## src/rtl/development_stage_tracker.sv

```systemverilog
// development_stage_tracker
// Saturating N-bit maturity level driven by regulator commands, mapped onto
// 2^STAGE_BITS development stages with hysteresis, minimum dwell time after
// each stage change and optional non-regression of the stage.
module development_stage_tracker #(
    parameter int N             = 9,
    parameter int STAGE_BITS    = 2,
    parameter int FAST_STEP     = 2,
    parameter int SET_VAL       = 0,
    parameter int DEFAULT_VAL   = 0,
    parameter int HYST          = 4,
    parameter int MIN_DWELL     = 8,
    parameter int ALLOW_REGRESS = 1
) (
    input  logic                  clk,
    input  logic                  rst,
    input  logic                  inc,
    input  logic                  dec,
    input  logic                  fast,
    input  logic                  setval,
    output logic [N-1:0]          level,
    output logic [STAGE_BITS-1:0] stage,
    output logic                  stage_up,
    output logic                  stage_down,
    output logic                  dwell_busy
);

    localparam int BIN    = 1 << (N - STAGE_BITS);
    localparam int NSTAGE = 1 << STAGE_BITS;
    // Threshold width: (SMAX+1)*BIN+HYST can exceed 2^N, so keep two spare bits.
    localparam int TW     = N + 2;
    localparam int DW     = (MIN_DWELL > 0) ? $clog2(MIN_DWELL + 1) : 1;

    localparam logic [N-1:0]          SET_LVL    = N'(SET_VAL);
    localparam logic [N-1:0]          DEF_LVL    = N'(DEFAULT_VAL);
    localparam logic [STAGE_BITS-1:0] SET_STG    = SET_LVL[N-1 -: STAGE_BITS];
    localparam logic [STAGE_BITS-1:0] DEF_STG    = DEF_LVL[N-1 -: STAGE_BITS];
    localparam logic [STAGE_BITS-1:0] STG_MAX    = '1;
    localparam logic [N:0]            LVL_MAX    = {1'b0, {N{1'b1}}};
    localparam logic [N:0]            FAST_EXT   = (N + 1)'(FAST_STEP);
    localparam logic [N:0]            ONE_EXT    = (N + 1)'(1);
    localparam logic [DW-1:0]         DWELL_LOAD = DW'(MIN_DWELL);
    localparam logic [DW-1:0]         DWELL_ONE  = DW'(1);

    logic [N-1:0]          level_reg, level_next;
    logic [STAGE_BITS-1:0] stage_reg, stage_next;
    logic [DW-1:0]         dwell_reg, dwell_next;
    logic                  up_reg, up_next;
    logic                  down_reg, down_next;

    logic [N:0]            step;
    logic [N:0]            sum;
    logic [TW-1:0]         lvl_ext;

    // Per-stage promote / demote thresholds, constant for a given build.
    logic [TW-1:0] promote_thr [NSTAGE];
    logic [TW-1:0] demote_thr  [NSTAGE];

    genvar gi;
    generate
        for (gi = 0; gi < NSTAGE; gi++) begin : g_thr
            assign promote_thr[gi] = TW'((gi + 1) * BIN + HYST);
            if (gi == 0) begin : g_first
                // Stage 0 can never demote; threshold is a don't-care.
                assign demote_thr[gi] = '0;
            end else begin : g_rest
                assign demote_thr[gi] = TW'(gi * BIN - HYST);
            end
        end
    endgenerate

    // Level update: setval load, else saturating step up/down, else hold.
    always_comb begin
        step       = fast ? FAST_EXT : ONE_EXT;
        sum        = {1'b0, level_reg} + step;
        level_next = level_reg;
        if (setval) begin
            level_next = SET_LVL;
        end else if (inc && !dec) begin
            level_next = (sum > LVL_MAX) ? LVL_MAX[N-1:0] : sum[N-1:0];
        end else if (dec && !inc) begin
            level_next = ({1'b0, level_reg} < step) ? '0 : (level_reg - step[N-1:0]);
        end
    end

    // Stage evaluation on the registered level: setval override, dwell
    // countdown, then at most one promote or demote step per cycle.
    always_comb begin
        stage_next = stage_reg;
        dwell_next = dwell_reg;
        up_next    = 1'b0;
        down_next  = 1'b0;
        lvl_ext    = {2'b00, level_reg};
        if (setval) begin
            stage_next = SET_STG;
            dwell_next = '0;
            up_next    = (SET_STG > stage_reg);
            down_next  = (SET_STG < stage_reg);
        end else if (dwell_reg != '0) begin
            dwell_next = dwell_reg - DWELL_ONE;
        end else if ((stage_reg != STG_MAX) && (lvl_ext >= promote_thr[stage_reg])) begin
            stage_next = stage_reg + 1'b1;
            dwell_next = DWELL_LOAD;
            up_next    = 1'b1;
        end else if ((ALLOW_REGRESS != 0) && (stage_reg != '0) &&
                     (lvl_ext < demote_thr[stage_reg])) begin
            stage_next = stage_reg - 1'b1;
            dwell_next = DWELL_LOAD;
            down_next  = 1'b1;
        end
    end

    // State registers with synchronous reset; pulses reset to zero so a
    // reset in the middle of a walk never emits an event.
    always_ff @(posedge clk) begin
        if (rst) begin
            level_reg <= DEF_LVL;
            stage_reg <= DEF_STG;
            dwell_reg <= '0;
            up_reg    <= 1'b0;
            down_reg  <= 1'b0;
        end else begin
            level_reg <= level_next;
            stage_reg <= stage_next;
            dwell_reg <= dwell_next;
            up_reg    <= up_next;
            down_reg  <= down_next;
        end
    end

    assign level      = level_reg;
    assign stage      = stage_reg;
    assign stage_up   = up_reg;
    assign stage_down = down_reg;
    assign dwell_busy = (dwell_reg != '0);

endmodule

```

## config.mk

```make
export PLATFORM = ihp-sg13g2
export DESIGN_NAME = development_stage_tracker
export DESIGN_NICKNAME = d
export VERILOG_FILES = /design/src/rtl/development_stage_tracker.sv
export SDC_FILE = /design/constraint.sdc
export NUM_CORES = 1
export LEC_CHECK = 0
export ABC_CLOCK_PERIOD_IN_PS = 1300
export BUFFER_PORTS_ARGS = -buffer_cell sg13g2_buf_2
export CORE_UTILIZATION = 55
export CTS_BUF_LIST = sg13g2_buf_16
export CTS_CLUSTER_SIZE = 8
export DETAILED_ROUTE_END_ITERATION = 8
export PLACE_DENSITY = 0.73
export SLEW_MARGIN = 30
export SYNTH_ARGS = -nofsm -noshare
export SYNTH_HDL_FRONTEND = slang
export SYNTH_SLANG_ARGS = --single-unit
export TNS_END_PERCENT = 100
```

## constraint.sdc

```tcl
create_clock -name clk -period 1.3 [get_ports clk]
set_input_delay 0.195 -clock clk [delete_from_list [all_inputs] [get_ports clk]]
set_output_delay 0.195 -clock clk [all_outputs]
set_load 0.03 [all_outputs]
```

Yosys cells after proc, flatten, opt, wreduce, memory -nomap -nowiden
Index checks and enable logic that the tools add are counted.
Widths: inputs -> output; s select.
{"block": "word_totals", "regBits": 17, "mem_bits_ro": 0, "mem_count": 0, "ram_bits": 0, "output_inout_bits": 14, "input_bits": 6, "latchBits": 0, "elab_cells": 54}
{"block": "op_classes", "add_sub_neg": 5, "div": 0, "order_cmp": 6, "mul": 0, "eq_ne": 1, "n_bitwise": 2, "n_reduce_logical": 14, "mux": 21, "n_shift": 0}
{"cell": "$bmux 11 s2", "count": 2}
{"cell": "$mux 11", "count": 4}
{"cell": "$mux 9", "count": 4}
{"cell": "$mux 4", "count": 3}
{"cell": "$ge 9x11->1", "count": 1}
{"cell": "$lt 9x11->1", "count": 1}
{"cell": "$add 9x2->10", "count": 1}
{"cell": "$gt 10x9->1 const B", "count": 1}
{"cell": "$lt 9x2->1", "count": 1}
{"cell": "$sub 9x2->9", "count": 1}
{"cell": "$mux 2", "count": 3}
{"cell": "$reduce_bool 2->1", "count": 3}
{"cell": "$mux 1", "count": 5}
{"cell": "$logic_and 1x1->1", "count": 4}
{"cell": "$reduce_bool 4->1", "count": 1}
{"cell": "$sub 4x1->4 const B", "count": 1}
{"cell": "$ge 3x3->1 const B", "count": 1}
{"cell": "$not 2->3", "count": 1}
{"cell": "$reduce_bool 3->1", "count": 1}
{"cell": "$reduce_or 3->1", "count": 1}
{"cell": "$add 2x1->2 const B", "count": 1}
{"cell": "$logic_not 1->1", "count": 2}
{"cell": "$lt 1x2->1 const A", "count": 1}
{"cell": "$ne 2x2->1 const B", "count": 1}
{"cell": "other kinds (4)", "count": 4}

Longest topological paths before layout
Gate-level depths: netlist of the first run.
{"block": "logic_depth", "word_depth": 10, "depth_mapped": 7}

Worst setup path before layout of the first run
OpenSTA, ideal clock, no wires.
{"block": "synth_path", "path_type": "register -> register", "start": "reg level_reg[2] (netlist: level[2])", "end": "reg stage_reg[1] (netlist: stage[1])", "setup_slack_ns": 0.106, "required_ns": 1.178, "stages_incl_launch_ff": 7, "arrival_time_ns": 1.072, "path_buffers": 1, "cell_sequence": "dfrbpq_1 -> buf_8 -> nor4_2 -> a221oi_1 -> or3_1 -> a21oi_2 -> mux2_1"}
{"block": "synth_between", "elab_chain_len": 4, "word_cells_on_any_way": 7}
{"item": "from (decl)", "line": "45", "source": "logic [N-1:0] level_reg, level_next;"}
{"item": "from (signal assigned)", "line": "123", "source": "level_reg <= level_next;"}
{"item": "$ge 9x11->1 or $lt 9x11->1 (tied branches)", "line": "101, 106"}
{"item": "$logic_and 1x1->1, on equally long branches", "line": "101, 105"}
{"item": "$reduce_bool 2->1 (no source line)"}
{"item": "$reduce_and 2->1 (no source line)"}
{"item": "to (signal assigned)", "line": "124", "source": "stage_reg <= stage_next;"}
{"item": "to (decl)", "line": "46", "source": "logic [STAGE_BITS-1:0] stage_reg, stage_next;"}
Several ways; a longest one is shown, not always the timed one.
A chain may end at the register's enable or synchronous reset.

Final worst setup path of the first run
{"block": "layout_path", "start": "reg level_reg[3] (netlist: level[3])", "end": "reg level_reg[3] (netlist: level[3])"}
{"block": "layout_between", "elab_chain_len": 4, "word_cells_on_any_way": 8}
{"item": "$add 9x2->10, or another cell as far along", "line": "75", "source": "sum = {1'b0, level_reg} + step;"}
{"item": "$gt 10x9->1 or $mux 9 (tied branches)", "line": "80, 82"}
{"item": "$mux 9, on equally long branches", "line": "80, 81"}
{"item": "$mux 9 (*)", "line": "79", "source": "end else if (inc && !dec) begin"}
Mark *: on every way between the ends. The rest lies on a longest branch, timed or not. The select of a mux whose other input is x is not followed.

==> qor.yml, run 1 <==
drt:
  dr_vias: 1373
  dr.first_iter.drc_count: 108
  vias_per_cell: 6.21
  number_of_design_rule_violations_left_after_detail_routing: 0
  postRouteWirelength_um: 4840
  route.antenna.remaining_nets: 0
  detailroute.wirelength.metal3_um: 2160
  metal4_length_um: 133
  metal2Wirelength_um: 2550
  routed.top_layer: "Metal4"
  avgRoutedWirePerCell_um: 21.9
  detailedRoute.firstPassIterationCount: 4
timing:
  max_slew_vio_count: 0
  final_min_period_over_clock_period_pct: 96.2
  hold_viol_final: 0
  worst_pin_slew_ns: 0.377
  fmax_ghz: 0.800
  timing.hold.ws_ns: 0.190
  max_slew_headroom_pct: 84.9
  fin_ws_ns: 0.0500
  fin_setup_tns_ns: 0
  drv_fanout: 0
  fin_crit_ns: 1.25
  setup-violations-final: 0
  clock-skew-final_ns: 0.00277
cells_and_area:
  post_route_cells_drive_above_1_share_pct: 15.8
  area.growth.synth_to_final_pct: 22.9
  fillCellCount: 214
  num_antenna_cells: 0
  final_core_util_pct: 70.1
  fin_nets: 226
  final_design_area_no_fill_sq_um: 2960
  finish.cell_count_without_fillers: 221
  largest_reg_flops: 9
clock_network:
  worst_setup_hold_path_clk_slew_ns: 0.02
  clock_path_buffers: 2
  cts_max_level: 2
  cts_tree: "done"
  numClockSinks: 17
  tritoncts.num_buffers: 5
  clkLatencyLatePin_ns: 0.13
  root_buffer: "sg13g2_buf_16"
synthesis:
  netlist_top_cells_count: "18 x sg13g2_a21oi_1, 18 x sg13g2_o21ai_1, 17 x sg13g2_dfrbpq_1"
  synth_top_area_cell: "sg13g2_dfrbpq_1"
  synth.top_cell.area_share_pct: 34.6
  synth.distinct_cells: 32
  syn_inst: 169
  ys_ff_latch: 17
  ys_dominant_reg_cell: "sg13g2_dfrbpq_1"
  synth_area_leaders: "sg13g2_dfrbpq_1 35%, sg13g2_a21oi_1 6.8%, sg13g2_o21ai_1 6.8%"
  ys_seq_area_share_pct: 34.6
  synthesis.yosys.warnings: 1
  synth_area_sq_um: 2410
  postSynthAreaPerCell_sq_um: 14.3
hold_path:
  timing.hold.worst.start: "rst"
  timing.hold.worst_path_depth: 2
  worstHoldEndpoint: "stage_down"
  timing.hold.worst.class: "primary input to register"
pwr:
  total_power_mw: 1.66
  max-vdd-ir-drop_mv: 4.54
  p_leak_nw: 95.8
  power_density_relative_to_cell_area_nw_per_um2: 561
die:
  area_of_the_placeable_core_sq_um: 4230
  pin_count: 20
  die-area_sq_um: 10200
  die_wd_um: 101
  number_of_standard_cell_rows_in_the_floorplan: 17
  initial_core_util_pct: 57.0
  tap_cells: 0
  dieHeight_um: 101
worst_setup_path:
  worst-endpoint-required_ns: 1.28
  slowest_delay_ns: 0.26
  cpLargestDelayFamily: "simple AND/OR/NAND/NOR gates"
  timing.critical_path.cells: "nand4_1 -> or4_1 -> a21o_1 -> a221oi_1"
  end_kind: "register"
  worstPathMaxFanout: 8
  setup.worst_path.start_class: "register"
  crit-reg2reg-capture: "level[3]"
  worst-r2r-cell-count: 4
  crit_type: "register to register"
  worstSetupPathDepth: 4
  timing.critical_path.slowest_stage_cell: "sg13g2_or4_1"
  r2r_setup_slack_ns: 0.05
  worstReg2RegStart: "level[3]"
  path_buf_inv: 0
  worstPathArrival_ns: 1.23
global_routing:
  grt_antenna_before_repair: 0
  wire_length_of_the_first_global_routing_pass_um: 8070
  grt_use_total_pct: 6.94
  overflow: 0
  number_of_global_route_vias_before_repair: 1370
  maximum_number_of_pins_on_one_net_before_global_route_repair: 9
outcome:
  outcome: "completed"
placed_design:
  final_weighted_congestion_in_routability_driven_placement: 0.472
  placedInstanceArea_sq_um: 2700
  place.detailed.instances: 212
  io_buffer_count: 19
  place.detailed.hpwl_um: 3810
  pre_cts_slack_ns: 0.0779
flow_run:
  timing.max_cap.violations: 0
## final cells by class
| class | instances | area, sq um | share of cell area (%) |
|---|---|---|---|
| clock buffers | 5 | 227 | 7.66 |
| clock inverters | 3 | 16.3 | 0.551 |
| flip-flops and latches | 17 | 833 | 28.1 |
| multi-input cells | 132 | 1400 | 47.3 |
| repair buffers | 38 | 310 | 10.5 |
| inverters | 9 | 50.8 | 1.72 |
| tie cells | 17 | 123 | 4.17 |
## report_power, final
group / total (mW) / switching (mW) / internal [mW]
Combinational: 0.166 / 0.103 / 0.0631
Sequential: 0.731 / 0.00866 / 0.722
Clock: 0.764 / 0.198 / 0.566
Total: 1.66 / 0.309 / 1.35
## how the worst max path moves through the flow
stage | start | to | slack (ns)
finish | level[3] | level[3] | 0.05
global route | level[3] | level[3] | -0.02
CTS | level[2] | stage[1] | 0.04
detailed placement | level[2] | level[3] | 0.08
global placement | level[2] | level[6] | 0.12
floorplan | level[2] | stage[1] | 0.11
## routing by layer
layer   GRT usage, %  vias up
Metal5             0        -
Metal4             0        0
Metal3          10.6       42
Metal2          18.2      621
Metal1             -      710
## layout by cell type (no fill, tap or decap)
| cell | Yosys | final |
|---|---|---|
| sg13g2_xnor2_1 | 3 | 3 |
| sg13g2_nand4_1 | 3 | 3 |
| sg13g2_nand2b_1 | 7 | 7 |
| sg13g2_o21ai_1 | 18 | 18 |
| sg13g2_buf_16 | 0 | 5 |
| sg13g2_nor2_1 | 12 | 12 |
| sg13g2_nor4_2 | 4 | 4 |
| sg13g2_a21oi_1 | 18 | 18 |
| sg13g2_tiehi | 1 | 17 |
| sg13g2_or4_1 | 2 | 2 |
| sg13g2_nor2b_1 | 7 | 7 |
| sg13g2_and2_1 | 2 | 2 |
| sg13g2_nand3_1 | 4 | 4 |
| sg13g2_a21oi_2 | 3 | 3 |
| sg13g2_xor2_1 | 2 | 2 |
| sg13g2_mux2_1 | 5 | 5 |
| sg13g2_nor4_1 | 2 | 2 |
| sg13g2_dfrbpq_1 | 17 | 17 |
| sg13g2_a22oi_1 | 2 | 2 |
| sg13g2_nor3_2 | 1 | 2 |
| sg13g2_inv_2 | 0 | 1 |
| sg13g2_a21o_1 | 2 | 2 |
| sg13g2_buf_2 | 3 | 19 |
| sg13g2_a221oi_1 | 7 | 7 |
| sg13g2_nand3b_1 | 1 | 1 |
| sg13g2_nor3_1 | 12 | 11 |
| sg13g2_and3_1 | 1 | 1 |
| sg13g2_inv_1 | 9 | 11 |
| sg13g2_or2_1 | 3 | 3 |
| sg13g2_buf_1 | 4 | 19 |
| sg13g2_nor2_2 | 1 | 1 |
| sg13g2_or3_1 | 2 | 2 |
| sg13g2_nand2_1 | 8 | 8 |
## what timing repair did
item / 4_1_cts / 5_1_grt
resized for setup: 0 / 2
setup buffers: 0 / 1
hold buffers: 0 / 0
setup endpoints to repair: 0 / 4
## logic make-up (layout without fill, tap and decap cells)
family / after synthesis / in the layout / synth area share (%)
AND/OR/NAND/NOR: 72 / 72 / 29.5
AO/OA/AOI/OAI: 50 / 50 / 21.5
buffers and inverters: 19 / 55 / 7.30
flip-flops: 17 / 17 / 34.6
XOR/XNOR: 5 / 5 / 3.01
multiplexers: 5 / 5 / 3.77
other: 1 / 17 / 0.301
(Power assumes the default switching activity.)
==> inputs of run 2 (changes only) <==
- ABC_CLOCK_PERIOD_IN_PS: 1300 -> 1000
- CORE_UTILIZATION: 55 -> 52
- PLACE_DENSITY: 0.73 -> not set
- PLACE_DENSITY_LB_ADDON: not set -> 0.2
- clock period: 1.3 -> 1 ns (I/O delays scaled with it)
==> qor.yml, run 2 (same netlist as run 1, synthesis figures left out) <==
outcome:
  outcome: "finished, violations left"
  failed_checks: "setup timing"
clock_network:
  cts_max_level: 2  # unchanged
  clkLatencyLatePin_ns: 0.13  # about the same
  clock_path_buffers: 2  # unchanged
  numClockSinks: 17  # unchanged
  root_buffer: "sg13g2_buf_16"
  cts_tree: "done"
  ctsHoldBuffers: 0  # unchanged
  worst_setup_hold_path_clk_slew_ns: 0.02  # about the same
  tritoncts.num_buffers: 5  # unchanged
timing:
  fin_ws_ns: -0.129  # -0.179 ns
  drv_fanout: 0  # unchanged
  worst_pin_slew_ns: 0.220  # -0.157 ns
  max_slew_vio_count: 0  # unchanged
  final_min_period_over_clock_period_pct: 113  # +17 points
  setup-violations-final: 13  # +13
  fin_crit_ns: 1.13  # -0.121 ns
  fmax_ghz: 0.886  # +11%
  max_slew_headroom_pct: 91.2  # +6.3 points
  hold_viol_final: 0  # unchanged
  timing.hold.ws_ns: 0.149  # -0.0408 ns
  clock-skew-final_ns: 0.00153  # -0.00124 ns
  rsz_0062_raised_after_global_routing: "true"
placed_design:
  place.detailed.hpwl_um: 4260  # +12%
  final_weighted_congestion_in_routability_driven_placement: 0.471  # -0.19%
  io_buffer_count: 19  # unchanged
drt:
  vias_per_cell: 6.03  # -3.0%
  route.antenna.remaining_nets: 0  # unchanged
  number_of_design_rule_violations_left_after_detail_routing: 0  # unchanged
  metal2Wirelength_um: 2930  # +15%
  metal4_length_um: 521  # +290%
  dr.first_iter.drc_count: 135  # +25%
  detailroute.wirelength.metal3_um: 2460  # +14%
  detailedRoute.firstPassIterationCount: 4  # unchanged
  dr_vias: 1591  # +16%
  postRouteWirelength_um: 5910  # +22%
  avgRoutedWirePerCell_um: 22.4  # +2.1%
die:
  area_of_the_placeable_core_sq_um: 4350  # +2.9%
  die_wd_um: 103  # +1.9%
  initial_core_util_pct: 55.4  # -1.6 points
  pin_count: 20  # unchanged
  dieHeight_um: 103  # +1.9%
  die-area_sq_um: 10600  # +3.8%
  tap_cells: 0  # unchanged
  number_of_standard_cell_rows_in_the_floorplan: 17  # unchanged
worst_setup_path:
  worstPathMaxFanout: 5  # -3
  worst-r2r-cell-count: 6  # +2
  setup.worst_path.start_class: "register"
  timing.critical_path.slowest_stage_cell: "sg13g2_or4_1"
  crit_type: "register to register"
  slowest_delay_ns: 0.23  # -0.03 ns
  timing.critical_path.cells: "or4_1 -> buf_2 -> nor4_2 -> nor2b_1 -> nor3_2 -> a221oi_1"
  worst-endpoint-required_ns: 0.99  # -0.29 ns
  worstPathArrival_ns: 1.12  # -0.11 ns
  end_kind: "register"
cells_and_area:
  fin_nets: 269  # +19%
  num_antenna_cells: 0  # unchanged
  fillCellCount: 195  # -8.9%
  area.growth.synth_to_final_pct: 41.0
  post_route_cells_drive_above_1_share_pct: 25.8  # +9.9 points
  layout.cells.most_common: "sg13g2_buf_1"
  largest_reg_flops: 9  # unchanged
  most-common-layout-cells: "44 x sg13g2_buf_1, 32 x sg13g2_buf_2, 18 x sg13g2_o21ai_1, 17 x sg13g2_tiehi, 15 x sg13g2_a21oi_1"
global_routing:
  grt_use_total_pct: 7.90  # +0.95 points
  wire_length_of_the_first_global_routing_pass_um: 9380  # +16%
  metal2_routing_resource_usage_after_global_routing_pct: 20.3  # +2.1 points
  global_route.usage.metal4_pct: 0.873  # +0.87 points
  number_of_global_route_vias_before_repair: 1592  # +16%
  grt.busiest_layer: "Metal2"
  globalRoutemetal3Util_pct: 11.7  # +1.1 points
  maximum_number_of_pins_on_one_net_before_global_route_repair: 9  # unchanged
  overflow: 0  # unchanged
  grt_antenna_before_repair: 0  # unchanged
pwr:
  p_sw_uw: 417  # +35%
  power.share.sequential_pct: 43.1  # -0.9 points
  clock_power_share_pct: 44.4  # -1.6 points
  combPwrFrac_pct: 12.4  # +2.4 points
  max-vdd-ir-drop_mv: 5.14  # +13%
  intPower_mw: 1.80  # +33%
  power_density_relative_to_cell_area_nw_per_um2: 651  # +16%
  power_switching_share_pct: 18.9  # +0.23 points
  total_power_mw: 2.21  # +33%
  p_leak_nw: 83.9  # -12%
hold_path:
  timing.hold.worst.class: "primary input to register"
  timing.hold.worst_path_depth: 2  # unchanged
flow_run:
  timing.max_cap.violations: 0  # unchanged
[run 2: changes by cell type in the layout (fill, tap and decap cells not counted), sizes merged]
| cell | previous run | this run |
|---|---|---|
| buf | 43 | 86 |
[run 2: metrics by stage]
step	area [sq um]	cells	utilization [%]	setup TNS, ns	setup slack (ns)
2_1_floorplan	2580	185	-	-0.825	-0.144
3_3_place_gp	3040	250	70.0	-0.579	-0.0809
3_5_place_dp	3040	250	70.0	-1.04	-0.120
4_1_cts	3360	264	77.2	-0.952	-0.117
5_1_grt	3400	264	78.1	-2.22	-0.239
6_report	3400	264	78.1	-1.18	-0.129
[run 2: what timing repair did]
item	CTS	global route
endpoints found under the setup margin	13	15
pin swaps	18	8
resized for setup	8	9
setup buffers	6	1
[run 2: path summary, 6_finish.rpt]
check | slack [ns] | startpoint | to
worst max register to register | -0.13 | level[5] | level[3]
worst max-delay path | -0.13 | level[5] | level[3]
worst min register to register | 0.33 | dwell_reg[3] | dwell_reg[2]
worst min-delay path | 0.15 | rst | stage_down
[run 2: cell type report]
class / count / area [sq um] / area share, %
Inverter: 9 / 50.8 / 1.50
Multi-Input combinational cell: 132 / 1430 / 42.0
Clock inverter: 3 / 16.3 / 0.481
Tie cell: 17 / 123 / 3.63
Sequential cell: 17 / 851 / 25.1
Timing Repair Buffer: 81 / 700 / 20.6
Clock buffer: 5 / 227 / 6.68
[run 2: routing by layer]
metal,vias to the layer above,share of wire [%]
Metal5,-,0
Metal3,88,42
Metal2,709,50
Metal1,794,-
Metal4,0,8.8
[run 2: critical path, delay by kind of cell (launching register included)]
kind                   cells  cell delay, ns
buffers and inverters      1            0.10
DFF                        1            0.20
AOI/OAI and AO/OA          1            0.09
and+or+nand+nor            4            0.60
[run 2: power groups by stage]
stage / sequential, mW / clock (mW) / combinational [mW]
3_5_place_dp: 0.959 / 0 / 0.247
4_1_cts: 0.953 / 0.993 / 0.259
2_1_floorplan: 0.972 / 0 / 0.148
6_report: 0.954 / 0.984 / 0.275
5_1_grt: 0.955 / 1.03 / 0.300
3_3_place_gp: 0.958 / 0 / 0.241
==> inputs of run 3 (changes only) <==
- ABC_AREA: not set -> 1
==> qor.yml, run 3 <==
outcome:
  outcome: "finished, violations left"
  failed_checks: "setup timing"
cells_and_area:
  fin_nets: 283  # +5.2%
  area.growth.synth_to_final_pct: 47.7
  layout.cells.most_common: "sg13g2_buf_1"
  largest_reg_flops: 9  # unchanged
  most-common-layout-cells: "50 x sg13g2_buf_1, 25 x sg13g2_buf_2, 21 x sg13g2_inv_1, 18 x sg13g2_nand2_1"
  num_antenna_cells: 0  # unchanged
  post_route_cells_drive_above_1_share_pct: 30.9  # +5.2 points
synthesis:
  synthesis.yosys.warnings: 1  # unchanged
  postSynthAreaPerCell_sq_um: 12.4  # -13%
  syn_inst: 182  # +7.7%
  synth.distinct_cells: 25  # -22%
  synth_top_area_cell: "sg13g2_dfrbpq_1"
  synth.top_cell.area_share_pct: 37.0  # +2.4 points
  post-synth-top-count-cell: "sg13g2_nand2_1"
  ys_dominant_reg_cell: "sg13g2_dfrbpq_1"
  ys_seq_area_share_pct: 37.0  # +2.4 points
  netlist_top_cells_count: "32 x sg13g2_nand2_1, 25 x sg13g2_nor2_1, 21 x sg13g2_inv_1"
  ys_ff_latch: 17  # unchanged
  synth_area_leaders: "sg13g2_dfrbpq_1 37%, sg13g2_nand2_1 10%, sg13g2_nor2_1 8.1%"
  synth_area_sq_um: 2250  # -6.5%
worst_setup_path:
  worstSetupPathDepth: 11  # +5
  slowest_delay_ns: 0.19  # -0.04 ns
  timing.critical_path.slowest_stage_cell: "sg13g2_dfrbpq_2"
  timing.critical_path.cells: "nand2_2 -> nor3_2 -> nand2_2 -> nor2_2 -> buf_2 -> nor2_1 -> nor2_1 -> nand2_1 -> nand2_2 -> nor2_2 -> nor2b_1"
  end_kind: "register"
  crit_type: "register to register"
  worst-endpoint-required_ns: 1.01  # +0.02 ns
  worst-r2r-cell-count: 11  # +5
  setup.worst_path.start_class: "register"
  r2r_setup_slack_ns: -0.05  # +0.08 ns
  critical_path.most_common_cell: "sg13g2_nand2_2"
  cpLargestDelayFamily: "simple AND/OR/NAND/NOR gates"
  worstPathMaxFanout: 4  # -1
  worstPathArrival_ns: 1.06  # -0.06 ns
  path_buf_inv: 1  # unchanged
global_routing:
  maximum_number_of_pins_on_one_net_before_global_route_repair: 9  # unchanged
  grt_antenna_before_repair: 0  # unchanged
  grt_use_total_pct: 7.25  # -0.65 points
  overflow: 0  # unchanged
  wire_length_of_the_first_global_routing_pass_um: 8240  # -12%
  number_of_global_route_vias_before_repair: 1419  # -11%
timing:
  final_min_period_over_clock_period_pct: 105  # -8.1 points
  worst_pin_slew_ns: 0.195  # -0.0251 ns
  rsz_0062_raised_after_global_routing: "true"
  setup-violations-final: 9  # -4
  timing.hold.ws_ns: 0.214  # +0.0650 ns
  clock-skew-final_ns: 0.00197  # +0.000446 ns
  fin_setup_tns_ns: -0.211  # +0.970 ns
  fin_crit_ns: 1.05  # -0.0814 ns
  hold_viol_final: 0  # unchanged
  fin_ws_ns: -0.0478  # +0.0814 ns
  max_slew_vio_count: 0  # unchanged
  drv_fanout: 0  # unchanged
  fmax_ghz: 0.954  # +7.8%
  max_slew_headroom_pct: 92.2  # +1.0 points
drt:
  detailedRoute.firstPassIterationCount: 4  # unchanged
  metal4_length_um: 382  # -27%
  number_of_design_rule_violations_left_after_detail_routing: 0  # unchanged
  metal2Wirelength_um: 3190  # +9.1%
  route.antenna.remaining_nets: 0  # unchanged
  detailroute.wirelength.metal3_um: 1850  # -25%
  avgRoutedWirePerCell_um: 19.5  # -13%
  dr_vias: 1507  # -5.3%
  vias_per_cell: 5.42  # -10%
  dr.first_iter.drc_count: 194  # +44%
  postRouteWirelength_um: 5430  # -8.1%
die:
  tap_cells: 0  # unchanged
  number_of_standard_cell_rows_in_the_floorplan: 17  # unchanged
  pin_count: 20  # unchanged
  area_of_the_placeable_core_sq_um: 4190  # -3.5%
  die_wd_um: 101  # -2.2%
  die-area_sq_um: 10200  # -4.3%
  initial_core_util_pct: 53.7  # -1.7 points
  dieHeight_um: 101  # -2.2%
hold_path:
  timing.hold.worst.class: "primary input to register"
  timing.hold.worst_path_depth: 3  # +1
clock_network:
  cts_tree: "done"
  tritoncts.num_buffers: 5  # unchanged
  numClockSinks: 17  # unchanged
  clock_path_buffers: 2  # unchanged
  root_buffer: "sg13g2_buf_16"
  cts_max_level: 2  # unchanged
  ctsHoldBuffers: 0  # unchanged
  clkLatencyLatePin_ns: 0.13  # about the same
  worst_setup_hold_path_clk_slew_ns: 0.02  # about the same
pwr:
  total_power_mw: 2.36  # +6.7%
  power_density_relative_to_cell_area_nw_per_um2: 710  # +9.0%
  max-vdd-ir-drop_mv: 6.97  # +36%
  p_leak_nw: 78.2  # -6.7%
placed_design:
  io_buffer_count: 19  # unchanged
  final_weighted_congestion_in_routability_driven_placement: 0.471  # -0.17%
  place.detailed.hpwl_um: 3880  # -9.1%
flow_run:
  timing.max_cap.violations: 0  # unchanged
-- run 3: cell types whose count changed after synthesis, sizes merged, moves of 3 or more --
cell | before | now
a221oi | 7 | 0
buf | 10 | 4
inv | 9 | 22
mux2 | 5 | 0
nand2 | 8 | 34
nand2b | 7 | 0
nand3 | 4 | 17
nor2 | 13 | 30
nor3 | 13 | 6
nor4 | 6 | 3
o21ai | 18 | 13
or2 | 3 | 0
-- run 3: logic make-up after synthesis --
kind of cell    after synthesis  share of synthesized area, %
compound gates               34                          14.1
xor+xnor                      5                          3.22
buf+inv                      26                          8.21
flops                        17                          37.0
other cells                   1                         0.322
simple gates                 99                          37.2
-- run 3: report_power, final --
part | total [mW] | internal, mW | switching (mW)
clock | 0.987 | 0.736 | 0.252
combinational | 0.394 | 0.150 | 0.244
sequential | 0.981 | 0.965 | 0.0165
-- run 3: final timing paths --
kind	end	start
worst max register to register	level[7]	level[3]
worst min register to register	dwell_reg[2]	dwell_reg[3]
worst min-delay path	stage_down	setval
worst max-delay path	level[7]	level[3]
-- run 3: repair_timing --
action,CTS,global route
gates resized for setup,10,19
setup buffers,6,10
pin swaps,6,14
setup endpoints to repair,9,14
-- run 3: cell type report --
class | count | area, sq um
inverters | 22 | 131
fillers | 189 | 867
clock inverters | 3 | 16.3
flip-flops and latches | 17 | 849
repair buffers | 76 | 613
clock buffers | 5 | 227
multi-input cells | 138 | 1370
tie cells | 17 | 123
-- run 3: layer usage --
layer   up-vias  GRT usage, %  part of all wire [%]
Metal5        -             0                     0
Metal4        0         0.190                   7.0
Metal3       68          8.82                    34
Metal2      654          21.9                    59
Metal1      785             -                     -
-- run 3: per-stage QoR --
step / setup WS (ns) / cell area (sq um) / utilization [%] / instances
after floorplan: -0.0488 / 2420 / - / 198
after global placement: -0.0698 / 2860 / 68.3 / 256
after detailed placement: -0.113 / 2860 / 68.3 / 256
after CTS: -0.00263 / 3180 / 75.8 / 269
after global routing: -0.118 / 3330 / 79.3 / 278
final: -0.0478 / 3330 / 79.3 / 278
-- run 3: tightest hold or removal path, delay by kind of cell --
kind	cells	cell delay, ns
AO/OA/AOI/OAI	1	0.05
buffers and inverters	2	0.10
